<file path="config.mk">
export PLATFORM = asap7
export DESIGN_NAME = program_sequencer_flat
export DESIGN_NICKNAME = d
export VERILOG_FILES = /design/src/rtl/program_sequencer_if.sv /design/src/rtl/program_sequencer.sv /design/src/flat_wrapper.sv
export SDC_FILE = /design/constraint.sdc
export NUM_CORES = 1
export LEC_CHECK = 0
export BUFFER_PORTS_ARGS = -buffer_cell BUFx2_ASAP7_75t_R
export CELL_PAD_IN_SITES_DETAIL_PLACEMENT = 2
export CELL_PAD_IN_SITES_GLOBAL_PLACEMENT = 2
export CORE_ASPECT_RATIO = 2
export CORE_MARGIN = 1
export CORE_UTILIZATION = 31
export CORNER = BC
export DETAILED_ROUTE_END_ITERATION = 8
export PLACE_DENSITY_LB_ADDON = 0.1
export SYNTH_ARGS = -nofsm -noshare
export SYNTH_HDL_FRONTEND = slang
export SYNTH_SLANG_ARGS = --single-unit
</file>
<file path="constraint.sdc">
# times in ps, capacitances in fF
create_clock -name clk -period 170 [get_ports clk]
set_input_delay 8.5 -clock clk [delete_from_list [all_inputs] [get_ports clk]]
set_output_delay 8.5 -clock clk [all_outputs]
set_load 10 [all_outputs]
</file>
<file path="src/rtl/program_sequencer_if.sv">
// Program sequencer bus: decoder/ALU requests into the sequencer and
// fetch address, program counter and status back out.
// master = instruction decoder side, slave = sequencer side.
interface program_sequencer_if;
    logic       jmp;
    logic       jmp_nz;
    logic [3:0] jump_addr;
    logic       dont_jmp;
    logic       hold;
    logic       call;
    logic       ret;
    logic [7:0] pm_addr;
    logic [7:0] pc;
    logic       stack_err;
    logic [7:0] from_PS;

    modport master (
        output jmp, jmp_nz, jump_addr, dont_jmp, hold, call, ret,
        input  pm_addr, pc, stack_err, from_PS
    );

    modport slave (
        input  jmp, jmp_nz, jump_addr, dont_jmp, hold, call, ret,
        output pm_addr, pc, stack_err, from_PS
    );
endinterface

</file>
<file path="src/rtl/program_sequencer.sv">
// Program sequencer: selects the next program-memory fetch address by
// strict priority (reset, hold, jmp, taken jmp_nz, call, ret, increment),
// registers it as the program counter and counts taken redirects.
// Optional feature macro: SEQ_CALL_STACK_EN builds a 4-deep call/return
// stack with a sticky overflow/underflow flag. Without it, call and ret
// are ignored and stack_err is tied low.
module program_sequencer (
    input  logic               clk,
    input  logic               sync_reset,
    program_sequencer_if.slave bus
);

    typedef enum logic [0:0] {
        ST_RUN   = 1'b0,
        ST_STALL = 1'b1
    } state_e;

    state_e     state_q;
    state_e     state_d;
    logic [7:0] pc_q;
    logic [7:0] pc_d;
    logic [7:0] from_ps_q;
    logic [7:0] from_ps_d;
    logic [7:0] pm_addr_s;
    logic [7:0] pc_inc_s;
    logic [7:0] jump_tgt_s;
    logic       redirect_s;
    logic       frozen_s;

`ifdef SEQ_CALL_STACK_EN
    logic [7:0] stack_q [4];
    logic [7:0] stack_d [4];
    logic [2:0] depth_q;
    logic [2:0] depth_d;
    logic       stack_err_q;
    logic       stack_err_d;
`else
    logic       unused_call_ret_s;
    assign unused_call_ret_s = bus.call ^ bus.ret;
`endif

    // Stall FSM: a hold cycle freezes fetch; redirects seen while frozen are dropped, not queued
    always_comb begin
        state_d  = state_q;
        frozen_s = 1'b0;
        case (state_q)
            ST_RUN: begin
                frozen_s = bus.hold;
                if (bus.hold) begin
                    state_d = ST_STALL;
                end else begin
                    state_d = ST_RUN;
                end
            end
            ST_STALL: begin
                frozen_s = bus.hold;
                if (bus.hold) begin
                    state_d = ST_STALL;
                end else begin
                    state_d = ST_RUN;
                end
            end
            default: begin
                frozen_s = bus.hold;
                state_d  = ST_RUN;
            end
        endcase
    end

    // Fetch address priority select plus next-state for pc, redirect count and call stack
    always_comb begin
        pc_inc_s   = pc_q + 8'd1;
        jump_tgt_s = {bus.jump_addr, 4'h0};
        pm_addr_s  = pc_inc_s;
        redirect_s = 1'b0;
`ifdef SEQ_CALL_STACK_EN
        stack_d     = stack_q;
        depth_d     = depth_q;
        stack_err_d = stack_err_q;
`endif
        if (sync_reset) begin
            pm_addr_s = 8'h00;
        end else if (frozen_s) begin
            pm_addr_s = pc_q;
        end else if (bus.jmp) begin
            pm_addr_s  = jump_tgt_s;
            redirect_s = 1'b1;
        end else if (bus.jmp_nz && !bus.dont_jmp) begin
            pm_addr_s  = jump_tgt_s;
            redirect_s = 1'b1;
`ifdef SEQ_CALL_STACK_EN
        end else if (bus.call) begin
            // A full stack still redirects; only the push is lost
            pm_addr_s  = jump_tgt_s;
            redirect_s = 1'b1;
            if (depth_q == 3'd4) begin
                stack_err_d = 1'b1;
            end else begin
                stack_d[depth_q[1:0]] = pc_inc_s;
                depth_d               = depth_q + 3'd1;
            end
        end else if (bus.ret) begin
            // Empty stack: fall through to increment and flag the underflow
            if (depth_q != 3'd0) begin
                pm_addr_s  = stack_q[depth_q[1:0] - 2'd1];
                redirect_s = 1'b1;
                depth_d    = depth_q - 3'd1;
            end else begin
                pm_addr_s   = pc_inc_s;
                stack_err_d = 1'b1;
            end
`endif
        end else begin
            pm_addr_s = pc_inc_s;
        end

        pc_d = pm_addr_s;
        if (redirect_s) begin
            from_ps_d = from_ps_q + 8'd1;
        end else begin
            from_ps_d = from_ps_q;
        end
    end

    // Program counter, redirect counter and FSM state registers with synchronous reset
    always_ff @(posedge clk) begin
        if (sync_reset) begin
            pc_q      <= 8'h00;
            from_ps_q <= 8'h00;
            state_q   <= ST_RUN;
        end else begin
            pc_q      <= pc_d;
            from_ps_q <= from_ps_d;
            state_q   <= state_d;
        end
    end

`ifdef SEQ_CALL_STACK_EN
    // Stack depth and sticky error flag; reset empties the stack logically
    always_ff @(posedge clk) begin
        if (sync_reset) begin
            depth_q     <= 3'd0;
            stack_err_q <= 1'b0;
        end else begin
            depth_q     <= depth_d;
            stack_err_q <= stack_err_d;
        end
    end

    // Stack storage: contents are don't-care after reset, so no reset here
    always_ff @(posedge clk) begin
        for (int i = 0; i < 4; i++) begin
            stack_q[i] <= stack_d[i];
        end
    end

    assign bus.stack_err = stack_err_q;
`else
    assign bus.stack_err = 1'b0;
`endif

    assign bus.pm_addr = pm_addr_s;
    assign bus.pc      = pc_q;
    assign bus.from_PS = from_ps_q;

endmodule

</file>
<file path="src/flat_wrapper.sv">
// flat-port wrapper written by rule: the top's interface ports become plain ports
module program_sequencer_flat 
  (clk, sync_reset, bus_jmp, bus_jmp_nz, bus_jump_addr, bus_dont_jmp, bus_hold, bus_call, bus_ret, bus_pm_addr, bus_pc, bus_stack_err, bus_from_PS);
  program_sequencer_if bus_i ();
  input  logic clk;
  input  logic sync_reset;
  input wire logic [$bits(bus_i.jmp)-1:0] bus_jmp;
  input wire logic [$bits(bus_i.jmp_nz)-1:0] bus_jmp_nz;
  input wire logic [$bits(bus_i.jump_addr)-1:0] bus_jump_addr;
  input wire logic [$bits(bus_i.dont_jmp)-1:0] bus_dont_jmp;
  input wire logic [$bits(bus_i.hold)-1:0] bus_hold;
  input wire logic [$bits(bus_i.call)-1:0] bus_call;
  input wire logic [$bits(bus_i.ret)-1:0] bus_ret;
  output wire logic [$bits(bus_i.pm_addr)-1:0] bus_pm_addr;
  output wire logic [$bits(bus_i.pc)-1:0] bus_pc;
  output wire logic [$bits(bus_i.stack_err)-1:0] bus_stack_err;
  output wire logic [$bits(bus_i.from_PS)-1:0] bus_from_PS;
  assign bus_i.jmp = bus_jmp;
  assign bus_i.jmp_nz = bus_jmp_nz;
  assign bus_i.jump_addr = bus_jump_addr;
  assign bus_i.dont_jmp = bus_dont_jmp;
  assign bus_i.hold = bus_hold;
  assign bus_i.call = bus_call;
  assign bus_i.ret = bus_ret;
  assign bus_pm_addr = bus_i.pm_addr;
  assign bus_pc = bus_i.pc;
  assign bus_stack_err = bus_i.stack_err;
  assign bus_from_PS = bus_i.from_PS;
  program_sequencer u_core (.clk(clk), .sync_reset(sync_reset), .bus(bus_i));
endmodule
</file>
<file path="asap7_excerpts/config.mk">
# Excerpt of asap7/config.mk
# The design's config.mk overrides what is set with ?=.
export DONT_USE_CELLS          = *x1p*_ASAP7* *xp*_ASAP7*
export DONT_USE_CELLS          += SDF* ICG*
export PLACE_DENSITY ?= 0.60
export MIN_ROUTING_LAYER       ?= M2
export MIN_CLK_ROUTING_LAYER   ?= M4
export MAX_ROUTING_LAYER       ?= M7
</file>
<file path="asap7_excerpts/tech.lef">
# Excerpt of asap7/lef/asap7_tech_1x_201209.lef
LAYER M1
  TYPE ROUTING ;
  DIRECTION VERTICAL ;
  PITCH 0.036 ;
  WIDTH 0.018 ;
END M1
LAYER M2
  TYPE ROUTING ;
  DIRECTION HORIZONTAL ;
  WIDTH 0.018 ;
  PITCH 0.045 0.036 ;
END M2
LAYER M3
  TYPE ROUTING ;
  DIRECTION VERTICAL ;
  PITCH 0.036 ;
  WIDTH 0.018 ;
END M3
LAYER M4
  TYPE ROUTING ;
  DIRECTION HORIZONTAL ;
  PITCH 0.048 ;
  WIDTH 0.024 ;
END M4
LAYER M5
  TYPE ROUTING ;
  DIRECTION VERTICAL ;
  PITCH 0.048 ;
  WIDTH 0.024 ;
END M5
LAYER M6
  TYPE ROUTING ;
  DIRECTION HORIZONTAL ;
  PITCH 0.064 ;
  WIDTH 0.032 ;
END M6
LAYER M7
  TYPE ROUTING ;
  DIRECTION VERTICAL ;
  PITCH 0.064 ;
  WIDTH 0.032 ;
  TYPE ROUTING ;
  DIRECTION VERTICAL ;
END M7
# Excerpt of asap7/lef/asap7sc7p5t_28_R_1x_220121a.lef
SITE asap7sc7p5t
  CLASS CORE ;
  SIZE 0.054 BY 0.270 ;
END asap7sc7p5t
</file>
<file path="asap7_excerpts/setRC.tcl">
# Excerpt of asap7/setRC.tcl
# Resistance in kohm and capacitance in fF, per um of wire. Final timing uses extracted values instead.
set_layer_rc -layer M2 -resistance 4.62311E-02 -capacitance 1.84542E-01
set_layer_rc -layer M3 -resistance 3.63251E-02 -capacitance 1.53955E-01
set_layer_rc -layer M4 -resistance 2.03083E-02 -capacitance 1.89434E-01
set_layer_rc -layer M5 -resistance 1.93005E-02 -capacitance 1.71593E-01
set_layer_rc -layer M6 -resistance 1.18619E-02 -capacitance 1.76146E-01
set_layer_rc -layer M7 -resistance 1.25311E-02 -capacitance 1.47030E-01
set_wire_rc -signal -resistance 3.23151E-02 -capacitance 1.73323E-01
set_wire_rc -clock -resistance 5.13971E-02 -capacitance 1.44549E-01
</file>
<file path="asap7_excerpts/cells.lib">
/* Parts of the Liberty data used for synthesis and timing (excerpt, values as in the source).
   Cells: for some kinds of gate, the type with the most instances after synthesis of the first run.
   Some cells of the worst setup path after layout of the first run are included. Some of that
   path's arcs have their delay table, in full. Of an arc's conditions, only those that set its
   delay on the path are kept. All files have the units and conditions of the first. Everything else
   is left out. */
/* asap7/lib/NLDM/asap7sc7p5t_AO_RVT_FF_nldm_211120.lib.gz */
library (asap7sc7p5t_AO_RVT_FF_nldm_211120) {
  delay_model : table_lookup;
  capacitive_load_unit (1,ff);
  leakage_power_unit : "1pW";
  time_unit : "1ps";
  voltage_unit : "1V";
  input_threshold_pct_fall : 50;
  input_threshold_pct_rise : 50;
  nom_temperature : 0;
  nom_voltage : 0.77;
  output_threshold_pct_fall : 50;
  output_threshold_pct_rise : 50;
  slew_lower_threshold_pct_fall : 10;
  slew_lower_threshold_pct_rise : 10;
  slew_upper_threshold_pct_fall : 90;
  slew_upper_threshold_pct_rise : 90;
  operating_conditions (PVT_0P77V_0C) {
    process : 1;
    temperature : 0;
    voltage : 0.77;
  }
  cell (AO21x1_ASAP7_75t_R) {
    area : 0.08748;
    leakage_power () {
      value : 82.0151;
    }
    pin (Y) {
      direction : output;
      function : "(A1 * A2) + (B)";
    }
    pin (A1) {
      direction : input;
      capacitance : 0.620008;
    }
    pin (A2) {
      direction : input;
      capacitance : 0.634173;
    }
    pin (B) {
      direction : input;
      capacitance : 0.634463;
    }
  }
}
/* asap7/lib/NLDM/asap7sc7p5t_INVBUF_RVT_FF_nldm_220122.lib.gz */
library (asap7sc7p5t_INVBUF_RVT_FF_nldm_211120) {
  cell (INVx1_ASAP7_75t_R) {
    area : 0.04374;
    leakage_power () {
      value : 32.6162;
    }
    pin (Y) {
      direction : output;
      function : "!A";
    }
    pin (A) {
      direction : input;
      capacitance : 0.683716;
    }
  }
}
/* asap7/lib/NLDM/asap7sc7p5t_SIMPLE_RVT_FF_nldm_211120.lib.gz */
library (asap7sc7p5t_SIMPLE_RVT_FF_nldm_250407) {
  lu_table_template (delay_template_7x7) {
    variable_1 : input_net_transition;
    variable_2 : total_output_net_capacitance;
  }
  cell (AND3x1_ASAP7_75t_R) {
    area : 0.08748;
    cell_leakage_power : 64.4823;
    leakage_power () {
      value : 64.4823;
    }
    pin (Y) {
      direction : output;
      function : "(A * B * C)";
    }
    pin (A) {
      direction : input;
      capacitance : 0.653322;
    }
    pin (B) {
      direction : input;
      capacitance : 0.612447;
    }
    pin (C) {
      direction : input;
      capacitance : 0.645417;
    }
  }
  cell (NOR2x1_ASAP7_75t_R) {
    area : 0.08748;
    cell_leakage_power : 45.8729;
    leakage_power () {
      value : 45.8729;
    }
    pin (Y) {
      direction : output;
      function : "(!A * !B)";
    }
    pin (A) {
      direction : input;
      capacitance : 1.08944;
    }
    pin (B) {
      direction : input;
      capacitance : 1.10419;
    }
  }
  cell (OR5x2_ASAP7_75t_R) {
    area : 0.13122;
    pin (Y) {
      direction : output;
      function : "(A) + (B) + (C) + (D) + (E)";
      timing () {
        related_pin : "E";
        timing_sense : positive_unate;
        timing_type : combinational;
        cell_fall (delay_template_7x7) {
          index_1 ("5, 10, 20, 40, 80, 160, 320");
          index_2 ("1.44, 2.88, 5.76, 11.52, 23.04, 46.08, 92.16");
          values ( \
            "38.7573, 42.3403, 48.0643, 57.3065, 72.8786, 100.977, 154.95", \
            "39.629, 43.2119, 48.9314, 58.1752, 73.7718, 101.849, 155.817", \
            "41.0687, 44.6497, 50.3752, 59.6173, 75.1861, 103.284, 157.262", \
            "43.5211, 47.094, 52.8211, 62.0677, 77.6479, 105.745, 159.718", \
            "46.9459, 50.6032, 56.4196, 65.7553, 81.4581, 109.614, 163.574", \
            "51.8719, 55.6202, 61.5951, 71.183, 87.1176, 115.505, 169.602", \
            "60.4413, 64.4383, 70.7547, 80.7587, 97.1399, 125.764, 180.017" \
          );
        }
      }
    }
    pin (A) {
      direction : input;
      capacitance : 0.567263;
    }
    pin (B) {
      direction : input;
      capacitance : 0.522543;
    }
    pin (C) {
      direction : input;
      capacitance : 0.520554;
    }
    pin (D) {
      direction : input;
      capacitance : 0.52043;
    }
    pin (E) {
      direction : input;
      capacitance : 0.562403;
    }
  }
  cell (XNOR2x2_ASAP7_75t_R) {
    area : 0.16038;
    pin (Y) {
      direction : output;
      function : "(A * B) + (!A * !B)";
      timing () {
        related_pin : "B";
        timing_sense : negative_unate;
        timing_type : combinational;
        when : "!A";
        cell_fall (delay_template_7x7) {
          index_1 ("5, 10, 20, 40, 80, 160, 320");
          index_2 ("1.44, 2.88, 5.76, 11.52, 23.04, 46.08, 92.16");
          values ( \
            "24.56, 27.1547, 31.4057, 38.8004, 52.5193, 79.3931, 132.907", \
            "25.7601, 28.3497, 32.6001, 39.9901, 53.7281, 80.5736, 134.113", \
            "27.6704, 30.2613, 34.5213, 41.9206, 55.6373, 82.525, 136.033", \
            "30.3133, 32.8804, 37.1038, 44.4967, 58.2212, 85.0833, 138.608", \
            "34.0129, 36.5606, 40.8017, 48.1692, 61.8567, 88.7215, 142.259", \
            "38.8308, 41.4018, 45.6585, 53.0398, 66.7461, 93.5975, 147.034", \
            "44.7823, 47.3656, 51.6344, 59.0338, 72.7726, 99.6366, 153.142" \
          );
        }
      }
    }
    pin (A) {
      direction : input;
      capacitance : 1.08224;
    }
    pin (B) {
      direction : input;
      capacitance : 1.01434;
    }
  }
}
/* asap7/lib/NLDM/asap7sc7p5t_SEQ_RVT_FF_nldm_220123.lib */
library (asap7sc7p5t_SEQ_RVT_FF_nldm_220123) {
  cell (DFFHQNx1_ASAP7_75t_R) {
    area : 0.2916;
    leakage_power () {
      value : 150.698;
    }
    pin (QN) {
      direction : output;
      function : "IQN";
    }
    pin (CLK) {
      direction : input;
      capacitance : 0.52201;
    }
    pin (D) {
      direction : input;
      capacitance : 0.62135;
    }
    ff (IQN,IQNN) {
      clocked_on : "CLK";
      next_state : "!D";
    }
  }
}
</file>
=== Yosys cells after proc, flatten, opt, wreduce, memory -nomap -nowiden ===
Index checks and enable logic that the tools add are counted.
Widths: inputs -> output; s select.

* Flip-flop bits (word level): 16
* Latch bits: 0
* RAM bits: 0
* Bits in read-only memories: 0
* Bits of input ports: 12
* Output and inout port bits: 25
* Memories: 0

* $add $sub $neg: 2
* $mul: 0
* Div/mod/pow operators: 0
* Magnitude comparators: 0
* Equal/unequal tests: 0
* Shifts and indexed selects: 0
* Muxes and demuxes: 8
* Bitwise gates (word level): 0
* Reductions and logical operators: 2

{| class="wikitable"
|+ Operators by type and width
! cell !! count
|-
| $mux 8 || 4
|-
| $add 8x1->8 const B || 2
|-
| $mux 1 || 4
|-
| $logic_and 1x1->1 || 1
|-
| $logic_not 1->1 || 1
|}

=== Logic depth before layout (Yosys ltp) ===
Gate-level depths: netlist of the first run.

* Depth in word-level cells: 6
* Mapped depth: 5
* Gate-level depth less buffers: 4

=== Least setup slack after synthesis of the first run ===
No wires, ideal clock.

* Path kind: flip-flop to output port
* From: register u_core.pc_q[2] (netlist: u_core.bus.pc[2])
* To: output bus_pm_addr[6]
* Arrival: 172.8 ps
* Path slack: -11.3 ps
* Cell stages (with the launch flop): 5
* Cells stage by stage: DFFHQNx1 OR5x2 NOR2x2 XNOR2x2 AO32x1

* Cells in the longest elaborated chain, start to end: 5

{| class="wikitable"
|+ RTL lines
! what !! line !! text
|-
| from (decl) || program_sequencer.sv:20 || <nowiki>logic [7:0] pc_q;</nowiki>
|-
| from (signal assigned) || program_sequencer.sv:132 || <nowiki>pc_q <= pc_d;</nowiki>
|-
| $add 8x1->8 || program_sequencer.sv:72 || <nowiki>pc_inc_s = pc_q + 8'd1;</nowiki>
|-
| $mux 8 || program_sequencer.sv:88 || <nowiki>end else if (bus.jmp_nz && !bus.dont_jmp) begin</nowiki>
|-
| $mux 8 || program_sequencer.sv:85 || <nowiki>end else if (bus.jmp) begin</nowiki>
|-
| $mux 8 || program_sequencer.sv:83 || <nowiki>end else if (frozen_s) begin</nowiki>
|-
| $mux 8 || program_sequencer.sv:81 || <nowiki>if (sync_reset) begin</nowiki>
|-
| to (decl) || flat_wrapper.sv:14 || <nowiki>output wire logic [$bits(bus_i.pm_addr)-1:0] bus_pm_addr;</nowiki>
|}

Every way passes these cells.

=== Final worst setup path of the first run ===
* From: register u_core.pc_q[4] (netlist: u_core.bus.pc[4])
* To: output bus_pm_addr[6]

Same word-level chain as after synthesis.

=== The excerpt's cells in the synthesized netlist of the first run ===
{| class="wikitable"
|+ Instances and area
! cell type !! count !! area (um2)
|-
| INVx1 || 21 || 0.919
|-
| DFFHQNx1 || 16 || 4.666
|-
| AND3x1 || 11 || 0.962
|-
| AO21x1 || 8 || 0.700
|-
| NOR2x1 || 5 || 0.437
|-
| XNOR2x2 || 2 || 0.321
|-
| OR5x2 || 1 || 0.131
|-
| other types (24) || 55 || 6.474
|-
| all cells || 119 || 14.609
|}

=== Cell delays on the worst setup path of the routed design of the first run ===
Extracted parasitics: loads include the wires, and delays are computed at the effective capacitance, not at the whole load.

* Path kind: flip-flop to output port
* Clock arrival at the launching flip-flop: 32.7 ps

{| class="wikitable"
|+ Arc by arc
! cell type !! pins !! edges !! input wire delay (ps) !! input slew (ps) !! output load (fF) !! cell delay (ps) !! arrival at the output (ps)
|-
| DFFHQNx1 || CLK -> QN || rise -> fall || 0.0 || 23.2 || 1.64 || 41.4 || 74.2
|-
| OR5x2 || E -> Y || fall -> fall || 0.2 || 18.6 || 5.57 || 49.2 || 123.5
|-
| NOR2x2 || B -> Y || fall -> rise || 1.4 || 26.6 || 2.34 || 11.9 || 136.7
|-
| XNOR2x2 || B -> Y || rise -> fall || 0.2 || 15.2 || 1.26 || 26.4 || 163.3
|-
| AO32x2 || A2 -> Y || fall -> fall || 0.1 || 8.2 || 1.42 || 25.9 || 189.3
|-
| BUFx6f || A -> Y || fall -> fall || 0.1 || 10.4 || 10.17 || 16.6 || 206.1
|}

* Arrival: 207.2 ps
* Data required time: 161.5 ps
* Path slack: -45.7 ps

==> results of run 1 <==
==> final cells by class <==
type                    count  share of cell area
flip-flops and latches     16               0.217
tie cells                   1             0.00203
multi-input cells          75               0.399
inverters                  21              0.0441
repair buffers             51               0.228
clock buffers               4              0.0156
well taps                  70              0.0949
==> stage by stage <==
step | setup TNS [ps] | instances | worst slack [ps]
after floorplan | -4.29 | 119 | -4.25
after global placement | -28.7 | 230 | -11.7
after detailed placement | -43.4 | 230 | -15.2
after CTS | -231 | 238 | -46.4
after global routing | -280 | 238 | -50.4
final | -241 | 238 | -45.7
==> cells in the mapped netlist <==
master and instances:
INVx1 21, DFFHQNx1 16, AND3x1 11, AO21x1 8
AND2x2 7, AND5x1 5, NOR2x1 5, OR4x1 4
OR4x2 4, AND4x1 3, BUFx2 3, OR3x1 3
AO211x2 2, AO22x1 2, AO31x2 2, AO32x1 2
BUFx3 2, NAND2x1 2, NOR2x2 2, OA211x2 2
OR3x4 2, XNOR2x2 2, AND5x2 1, AO21x2 1
AOI21x1 1, BUFx6f 1, OA21x2 1, OR2x2 1
OR5x2 1, TIELOx1 1, XOR2x2 1
==> sequential cells by signal (all words and copies together) (netlist names) <==
| name | flops |
|---|---|
| u_core.bus.pc | 8 |
| u_core.bus.from_PS | 8 |
==> power groups by stage <==
| stage | logic (W) | clock network, W | registers (W) |
|---|---|---|---|
| CTS | 0.0000983 | 0.0000888 | 0.000151 |
| floorplan | 0.0000677 | 0 | 0.000157 |
| finish | 0.0000998 | 0.0000879 | 0.000151 |
| global route | 0.000103 | 0.0000919 | 0.000151 |
| global placement | 0.0000884 | 0 | 0.000156 |
| detailed placement | 0.0000891 | 0 | 0.000156 |
==> how the worst min path moves through the flow <==
stage | endpoint | slack [ps] | cells after the start | startpoint
4_1_cts | u_core.bus.from_PS[7]$_SDFFE_PP0P_ | 2 | 3 | sync_reset
3_5_place_dp | u_core.bus.pc[7]$_SDFF_PP0_ | 38 | 3 | bus_jump_addr[3]
6_report | u_core.bus.from_PS[7]$_SDFFE_PP0P_ | 1 | 3 | sync_reset
2_1_floorplan | u_core.bus.pc[7]$_SDFF_PP0_ | 24 | 2 | bus_jump_addr[3]
5_1_grt | u_core.bus.from_PS[7]$_SDFFE_PP0P_ | 1 | 3 | sync_reset
3_3_place_gp | u_core.bus.pc[7]$_SDFF_PP0_ | 36 | 3 | bus_jump_addr[3]
==> per-layer routing <==
metal | global-route usage | up-vias | share of wire
M6 | 0 | 0 | 0
M3 | 0.168 | 45 | 0.60
M5 | 0.0229 | 0 | 0.041
M7 | 0 | - | 0
M2 | 0.0940 | 677 | 0.31
M4 | 0.0182 | 17 | 0.046
M1 | - | 517 | -
==> cells by family (layout without fill, tap and decap cells) <==
group / count (synthesis) / count (layout) / synth area share
buffers and inverters: 27 / 76 / 0.0998
XOR/XNOR: 3 / 3 / 0.0329
AO/OA/AOI/OAI: 21 / 21 / 0.184
other: 1 / 1 / 0.00299
AND/OR/NAND/NOR: 51 / 51 / 0.361
flip-flops: 16 / 16 / 0.319
==> worst max-delay path: stages, from the launching register on <==
cell	delay, ps
DFFHQNx1	41
OR5x2	49
NOR2x2	12
XNOR2x2	26
AO32x2	26
BUFx6f	17
==> what timing repair did <==
action	in CTS	in global routing
pin swaps	4	8
cloned	0	0
hold buffers	1	0
resized for setup	26	7
hold endpoints to repair	1	0
endpoints found under the setup margin	8	9
setup buffers	3	2
==> metrics.csv, run 1 <==
stage,metric,value,unit
timing,Fmax achieved,4640,MHz
worst_setup_path,Worst Path Required,162,ps
clocking,Root Buffer,BUFx2,
clocking,H-tree Lvls,1,
power,Int Power,0.000224,W
power,Leak Pwr,15.0,nW
hold_path,hold crit path type,primary input to register,
layout,ant diodes,0,
floorplan,row cnt,35,
detailed_routing,length of routed M4 wiring,19,um
layout,area of the multi-input gates,8.57,sq um
worst_setup_path,critical path capture point type,output pin,
timing,final hold viol count,0,
worst_setup_path,Reg2Reg Setup Slack,-1,ps
layout,Util after Layout,0.474,
detailed_routing,detailed-routed wire length on M3,246,um
power,Tot Pwr,0.000338,W
detailed_routing,Initial DRC Count,19,
layout,"commonest non-fill, non-tap cell in the layout",BUFx2,
timing,Rel. slew slack,0.793,
yosys,post-synth top area share,0.319,
grt,largest net degree at the start of global routing,13,
layout,area grow syn2layout,47.2,%
placement,GP Congestion,0.522,
grt,global route overflow,0,
status,outcome,"finished, violations left",
timing,final setup margin,-45.7,ps
layout,most frequent cells in the layout,"BUFx2, INVx1, DFFHQNx1",
flow_run,MaxCap Viol Count,0,
yosys,Syn Nets,131,
detailed_routing,Wirelength per Cell,1.74,um
floorplan,Die Height,11.7,um
status,failing checks,setup timing,
worst_setup_path,data arrival time of the critical path,207,ps
timing,worst slew pin tran,66.2,ps
power,Clk pwr share,0.260,
floorplan,Top Ports,37,
clocking,Clock Sinks,16,
clocking,CTS tree,done,
clocking,total CTS buffers,3,
worst_setup_path,worst r2r src,u_core.bus.pc[4]$_SDFF_PP0_,
power,NetSw,0.000114,W
yosys,cell count after synthesis,119,
layout,fillcell total,318,
floorplan,Starting Density,0.322,
grt,first-pass GRT wire length,662,um
yosys,Post-Syn Area,14.6,sq um
power,sw frac,0.338,
clocking,"CTS clk-pin slew, worst paths",23,ps
layout,share of cells above drive strength 1,0.518,
grt,vias in the first global route,1429,
yosys,"Seq/Total Area, Yosys",0.319,
worst_setup_path,critical path peak fanout,5,
power,power per cell area,15700,mW/mm^2
floorplan,Die W,6.85,um
worst_setup_path,Setup crit start,u_core.bus.pc[4]$_SDFF_PP0_,
floorplan,Die Area,80.2,sq um
placement,Area after DPL,19.8,sq um
layout,final design instance area without fill,21.5,sq um
grt,GR Util All Layers,0.0640,
power,worst IR drop on VDD,0.00532,V
detailed_routing,TritonRoute pass-1 iters,2,
yosys,Yosys top cell by area,DFFHQNx1,
layout,register area,4.67,sq um
timing,hold_ws,1.50,ps
power,Seq pwr share,0.445,
detailed_routing,post-route ant nets,0,
detailed_routing,vias per std cell,5.28,
placement,DP Wirelength,341,um
floorplan,Core Footprint,45.4,sq um
timing,"Slew Viols, Final",0,
timing,Clock Skew,2.66,ps
detailed_routing,Routed Wire Length,413,um
layout,fin nets,181,
placement,port bufs,33,
worst_setup_path,worst setup path end,bus_pm_addr[6],
yosys,largest cells by area after synthesis,"DFFHQNx1, AND3x1, INVx1, AO21x1, AND2x2",
yosys,Mean Syn Cell Area,0.123,sq um
clocking,clk buf depth,2,
worst_setup_path,FF-to-FF End,u_core.bus.pc[7]$_SDFF_PP0_,
yosys,synth unique cells,31,
detailed_routing,# DRC,0,
yosys,yosys synthesis warning count,1,
yosys,synthesized flop and latch total,16,
timing,Final period util,1.27,
timing,fin crit period,216,ps
power,Logic pwr share,0.295,
clocking,insertion delay of the later-clocked pin in the worst-skew pair,33,ps
timing,final setup violation count,9,
detailed_routing,via count of the routed design,1256,
detailed_routing,wl on M2,129,um
timing,RSZ-0062 raised after global routing,true,
worst_setup_path,critical path class,register to output pin,
worst_setup_path,FF-to-FF path depth,5,
worst_setup_path,crit start category,register,
No activity file was read; power rests on OpenSTA's default activity.
==> inputs of run 2 (changes only) <==
ABC_AREA = 1   (was not set)
==> metrics.csv, run 2 <==
stage,metric,value,unit,change
placement,port bufs,33,,unchanged
detailed_routing,vias per std cell,4.56,,-14%
worst_setup_path,crit start category,register,,
power,Leak Pwr,14.4,nW,-3.7%
yosys,largest cells by area after synthesis,"DFFHQNx1, NOR2x1, AOI21x1, INVx1, NOR2x2",,
detailed_routing,Routed Wire Length,313,um,-24%
yosys,cell count after synthesis,123,,+3.4%
yosys,synthesized flop and latch total,16,,unchanged
yosys,ys flop type,DFFHQNx1,,
timing,RSZ-0062 raised after global routing,true,,
timing,Rel. slew slack,0.854,,+0.0609
detailed_routing,TritonRoute pass-1 iters,2,,unchanged
placement,GP Congestion,0.503,,-3.7%
detailed_routing,Wirelength per Cell,1.26,um,-28%
power,Int Power,0.000217,W,-3.2%
grt,vias in the first global route,1254,,-12%
grt,largest net degree at the start of global routing,10,,-3
clocking,insertion delay of the later-clocked pin in the worst-skew pair,33,ps,about the same
clocking,CTS tree,done,,
floorplan,Die Height,11.8,um,+0.82%
floorplan,Die W,6.90,um,+0.70%
power,Logic pwr share,0.281,,-0.014
yosys,"top cells by count, synth","INVx1, DFFHQNx1, NOR2x1, AOI21x1, NAND2x1",,
layout,"commonest non-fill, non-tap cell in the layout",BUFx2,,
worst_setup_path,critical path peak fanout,3,,-2
yosys,yosys synthesis warning count,1,,unchanged
clocking,Clock Sinks,16,,unchanged
yosys,"Seq/Total Area, Yosys",0.313,,-0.00625
clocking,Root Buffer,BUFx2,,
timing,final hold viol count,0,,unchanged
worst_setup_path,Critical Path Max Stage Delay,46,ps,-3 ps
clocking,clk buf depth,2,,unchanged
status,failing checks,setup timing,,
layout,fin nets,190,,+5.0%
grt,GR Util All Layers,0.0499,,-0.0142
timing,fin crit period,195,ps,-20.3 ps
timing,Final period util,1.15,,-0.120
power,Tot Pwr,0.000328,W,-2.9%
worst_setup_path,Crit-path slowest cell,DFFHQNx1,,
yosys,Yosys top cell by area,DFFHQNx1,,
yosys,"count leader, synth",INVx1,,
worst_setup_path,critical path capture point type,output pin,,
worst_setup_path,data arrival time of the critical path,187,ps,-20 ps
layout,ant diodes,0,,unchanged
detailed_routing,length of routed M4 wiring,21,um,+11%
worst_setup_path,critical-path cell list,NOR2x1 > NAND2x1 > NOR2x1 > XOR2x2 > NAND2x1 > AOI21x1 > BUFx6f,,
detailed_routing,wl on M2,111,um,-14%
grt,global route overflow,0,,unchanged
layout,area grow syn2layout,48.8,%,
layout,most frequent cells in the layout,"BUFx2, INVx1, BUFx3, DFFHQNx1, NOR2x1",,
detailed_routing,Initial DRC Count,21,,+2
yosys,post-synth top area share,0.313,,-0.00625
timing,final setup margin,-25.3,ps,+20.3 ps
detailed_routing,post-route ant nets,0,,unchanged
status,outcome,"finished, violations left",,
timing,Clock Skew,2.52,ps,-0.143 ps
timing,sum of negative setup slack,-140,ps,+101 ps
yosys,Mean Syn Cell Area,0.121,sq um,-1.3%
floorplan,row cnt,36,,+2.9%
yosys,synth unique cells,24,,-23%
timing,worst slew pin tran,46.7,ps,-19.5 ps
power,Seq pwr share,0.454,,+0.009
power,power per cell area,14800,mW/mm^2,-5.9%
floorplan,Starting Density,0.315,,-0.00623
power,Clk pwr share,0.264,,+0.004
yosys,Post-Syn Area,14.9,sq um,+2.0%
timing,"Slew Viols, Final",0,,unchanged
power,sw frac,0.340,,+0.00177
timing,Fmax achieved,5120,MHz,+10%
detailed_routing,via count of the routed design,1136,,-9.6%
detailed_routing,# DRC,0,,unchanged
floorplan,Top Ports,37,,unchanged
floorplan,Die Area,81.5,sq um,+1.5%
power,worst IR drop on VDD,0.00436,V,-18%
layout,Util after Layout,0.469,,-0.00407
timing,final setup violation count,8,,-1
grt,first-pass GRT wire length,521,um,-21%
clocking,"CTS clk-pin slew, worst paths",23,ps,about the same
flow_run,MaxCap Viol Count,0,,unchanged
hold_path,hold crit path type,primary input to register,,
yosys,asr flop ratio synth,0,,unchanged
layout,share of cells above drive strength 1,0.492,,-0.0263
clocking,H-tree Lvls,1,,unchanged
worst_setup_path,critical path class,register to output pin,,
clocking,total CTS buffers,3,,unchanged
yosys,Syn Nets,135,,+3.1%
detailed_routing,detailed-routed wire length on M3,162,um,-34%
power,NetSw,0.000112,W,-2.4%
placement,dpl ws,0.0120,ps,+15.2 ps
placement,DP Wirelength,258,um,-24%
floorplan,Core Footprint,47.2,sq um,+4.0%
worst_setup_path,Worst Path Required,162,ps,about the same
-- run 2: cell count changes after synthesis, moves of 5 or more --
cell / before / now
NOR2x1: 5 / 16
AOI21x1: 1 / 9
NAND2x1: 2 / 9
AND3x1: 11 / 5
AND5x1: 5 / 0
-- run 2: logic make-up after synthesis --
group           after synthesis  synth area share
xor+xnor                      2            0.0225
compound gates               27             0.204
flops                        16             0.313
buf+inv                      26            0.0890
other cells                   1           0.00294
simple gates                 51             0.369
-- run 2: per-stage QoR --
| stage | instances | hold slack [ps] | cell area (sq um) |
|---|---|---|---|
| 4_1_cts | 245 | 0.744 | 21.6 |
| 5_1_grt | 249 | 0.911 | 22.2 |
| 3_3_place_gp | 233 | 27.2 | 19.9 |
| 3_5_place_dp | 233 | 27.3 | 19.9 |
| 2_1_floorplan | 123 | 13.7 | 14.9 |
| 6_report | 249 | 1.48 | 22.2 |
-- run 2: power groups by stage --
stage           logic, W  registers (W)  clock network, W
6_report       0.0000925       0.000149         0.0000868
5_1_grt        0.0000957       0.000150         0.0000944
4_1_cts        0.0000898       0.000149         0.0000899
3_5_place_dp   0.0000810       0.000155                 0
3_3_place_gp   0.0000807       0.000155                 0
2_1_floorplan  0.0000643       0.000155                 0
-- run 2: timing repair --
action | in CTS | in global routing
endpoints found under the setup margin | 8 | 8
hold buffers | 5 | 0
resized for setup | 29 | 6
endpoints found under the hold margin | 4 | 0
pin swaps | 9 | 9
setup buffers | 3 | 4
-- run 2: layer usage --
layer / share of wire / GRT usage
M2: 0.35 / 0.0912
M6: 0 / 0
M4: 0.067 / 0.0190
M5: 0.058 / 0.0280
M3: 0.52 / 0.105
M7: 0 / 0
-- run 2: layout make-up --
| class | instances | area, sq um |
|---|---|---|
| Tap cell | 72 | 2.10 |
| Timing Repair Buffer | 54 | 4.83 |
| Clock buffer | 4 | 0.335 |
| Tie cell | 1 | 0.0437 |
| Multi-Input combinational cell | 80 | 9.16 |
| Inverter | 22 | 1.05 |
| Fill cell | 345 | 25.1 |
| Sequential cell | 16 | 4.67 |
-- run 2: final timing paths --
path | start | endpoint | slack (ps) | depth (start not counted)
worst max-delay path | u_core.bus.pc[0]$_SDFF_PP0_ | bus_pm_addr[5] | -25 | 7
worst min register to register | u_core.bus.from_PS[1]$_SDFFE_PP0P_ | u_core.bus.from_PS[1]$_SDFFE_PP0P_ | 39 | 1
worst max register to register | u_core.bus.pc[0]$_SDFF_PP0_ | u_core.bus.pc[4]$_SDFF_PP0_ | 5 | 9
worst min-delay path | bus_jump_addr[1] | u_core.bus.pc[5]$_SDFF_PP0_ | 1 | 4
-- run 2: worst max-delay path, delay by kind of cell, from the launching register on --
kind	cells	cell delay, ps
AND/OR/NAND/NOR	4	49
flip-flops	1	46
XOR/XNOR	1	27
buffers and inverters	1	18
AO/OA/AOI/OAI	1	11
==> inputs of run 3 (changes only) <==
==> constraint.sdc (replaced) <==
# times in ps, capacitances in fF
create_clock -name clk -period 170 [get_ports clk]
set_input_delay 17 -clock clk [delete_from_list [all_inputs] [get_ports clk]]
set_output_delay 17 -clock clk [all_outputs]
set_load 10 [all_outputs]
==> metrics.csv, run 3 (synthesis results as in run 2) <==
stage,metric,value,unit,change
status,outcome,"finished, violations left",,
status,failing checks,setup timing,,
clocking,H-tree Lvls,1,,unchanged
power,sw frac,0.341,,+0.00121
power,Int Power,0.000218,W,+0.73%
floorplan,Core Footprint,47.2,sq um,unchanged
timing,Fmax achieved,4900,MHz,-4.3%
worst_setup_path,critical path class,register to output pin,,
layout,area grow syn2layout,51.7,%,
timing,"Slew Viols, Final",0,,unchanged
hold_path,hold_sp,sync_reset,,
layout,share of cells above drive strength 1,0.514,,+0.0223
timing,final hold viol count,0,,unchanged
power,Seq pwr share,0.450,,-0.004
placement,DP Wirelength,268,um,+4.0%
timing,final setup margin,-34.0,ps,-8.69 ps
timing,fin crit period,204,ps,+8.69 ps
layout,"commonest non-fill, non-tap cell in the layout",BUFx2,,
worst_setup_path,crit start category,register,,
detailed_routing,Routed Wire Length,323,um,+3.2%
power,power per cell area,14700,mW/mm^2,-0.97%
timing,final setup violation count,8,,unchanged
layout,ant diodes,0,,unchanged
clocking,total CTS buffers,3,,unchanged
detailed_routing,vias per std cell,4.67,,+2.4%
layout,fin nets,194,,+2.1%
timing,Final period util,1.20,,+0.0511
flow_run,MaxCap Viol Count,0,,unchanged
grt,vias in the first global route,1311,,+4.5%
detailed_routing,Initial DRC Count,8,,-62%
worst_setup_path,worst r2r src,u_core.bus.pc[3]$_SDFF_PP0_,,
timing,RSZ-0062 raised after global routing,true,,
layout,most frequent cells in the layout,"BUFx2, BUFx3, INVx1",,
clocking,"CTS clk-pin slew, worst paths",22,ps,about the same
grt,first-pass GRT wire length,555,um,+6.5%
hold_path,hold crit path type,primary input to register,,
worst_setup_path,Worst Path Required,153,ps,-9 ps
timing,worst slew pin tran,39.3,ps,-7.39 ps
layout,final design instance area without fill,22.6,sq um,+1.9%
floorplan,Die Height,11.8,um,unchanged
detailed_routing,TritonRoute pass-1 iters,2,,unchanged
floorplan,Die W,6.90,um,unchanged
clocking,Root Buffer,BUFx2,,
grt,GR Util All Layers,0.0525,,+0.00261
power,Leak Pwr,15.0,nW,+3.5%
detailed_routing,via count of the routed design,1182,,+4.0%
detailed_routing,Wirelength per Cell,1.28,um,+1.6%
power,Logic pwr share,0.287,,+0.006
grt,largest net degree at the start of global routing,10,,unchanged
worst_setup_path,data arrival time of the critical path,187,ps,about the same
layout,Util after Layout,0.478,,+0.00895
placement,port bufs,33,,unchanged
floorplan,row cnt,36,,unchanged
timing,Rel. slew slack,0.877,,+0.0231
placement,Area after DPL,20.2,sq um,+1.8%
worst_setup_path,critical path capture point type,output pin,,
clocking,clk buf depth,2,,unchanged
power,worst IR drop on VDD,0.00434,V,-0.53%
detailed_routing,post-route ant nets,0,,unchanged
power,Clk pwr share,0.263,,about the same
power,NetSw,0.000113,W,+1.3%
placement,GP Congestion,0.506,,+0.66%
floorplan,Top Ports,37,,unchanged
worst_setup_path,critical path peak fanout,3,,unchanged
timing,sum of negative setup slack,-197,ps,-57.1 ps
floorplan,Starting Density,0.315,,unchanged
floorplan,Die Area,81.5,sq um,unchanged
grt,global route overflow,0,,unchanged
timing,Clock Skew,2.07,ps,-0.455 ps
clocking,Clock Sinks,16,,unchanged
worst_setup_path,Setup crit start,u_core.bus.pc[1]$_SDFF_PP0_,,
clocking,CTS tree,done,,
clocking,insertion delay of the later-clocked pin in the worst-skew pair,33,ps,about the same
detailed_routing,# DRC,0,,unchanged
## run 3: changes by cell type in the layout (fill, tap and decap cells not counted)
cell,delta
INVx1,-1
INVx2,+1
BUFx3,+4
NAND2x1,-1
NAND2x2,+1
## run 3: what timing repair did
item,in CTS,in global routing
resized for setup,35,0
setup endpoints to repair,8,8
pin swaps,9,5
hold buffers,4,0
endpoints found under the hold margin,4,0
setup buffers,6,2
## run 3: per-layer routing
layer / routed length, um / up-vias / global-route usage
M5: 17 / 0 / 0.0245
M6: 0 / 0 / 0
M4: 19 / 19 / 0.0180
M1: - / 499 / -
M3: 165 / 45 / 0.110
M7: 0 / - / 0
M2: 122 / 619 / 0.103
## run 3: cell type report
| type | count | area (sq um) |
|---|---|---|
| multi-input cells | 80 | 9.21 |
| inverters | 22 | 1.06 |
| repair buffers | 58 | 5.18 |
| tie cells | 1 | 0.0437 |
| fillers | 353 | 24.6 |
| clock buffers | 4 | 0.335 |
| flip-flops and latches | 16 | 4.67 |
| well taps | 72 | 2.10 |
## run 3: worst max-delay path: stages, from the launching register on
cell,delay (ps)
DFFHQNx1,44
NOR2x1,15
NAND2x1,14
NOR2x1,14
XOR2x2,29
NAND2x2,8
AOI21x1,11
BUFx6f,18
## run 3: final timing paths
| kind | to | slack (ps) | cells after the start |
|---|---|---|---|
| max | bus_pm_addr[5] | -34 | 7 |
| min | u_core.bus.pc[4]$_SDFF_PP0_ | 2 | 2 |
| max reg2reg | u_core.bus.pc[6]$_SDFF_PP0_ | 15 | 8 |
| min reg2reg | u_core.bus.from_PS[1]$_SDFFE_PP0P_ | 38 | 1 |
## run 3: power groups by stage
stage	registers (W)	clock network, W	logic [W]
after floorplan	0.000155	0	0.0000643
final	0.000149	0.0000872	0.0000951
after global placement	0.000155	0	0.0000832
after global routing	0.000149	0.0000950	0.0000986
after CTS	0.000149	0.0000898	0.0000955
after detailed placement	0.000155	0	0.0000837
## run 3: per-stage QoR
step | power, W | setup WS (ps) | std cells | hold WS, ps
3_3_place_gp | 0.000238 | -5.78 | 237 | 35.7
2_1_floorplan | 0.000219 | -3.41 | 123 | 22.2
3_5_place_dp | 0.000239 | -9.09 | 237 | 35.6
4_1_cts | 0.000334 | -35.6 | 251 | 0.539
5_1_grt | 0.000343 | -43.2 | 253 | 0.283
6_report | 0.000331 | -34.0 | 253 | 1.63
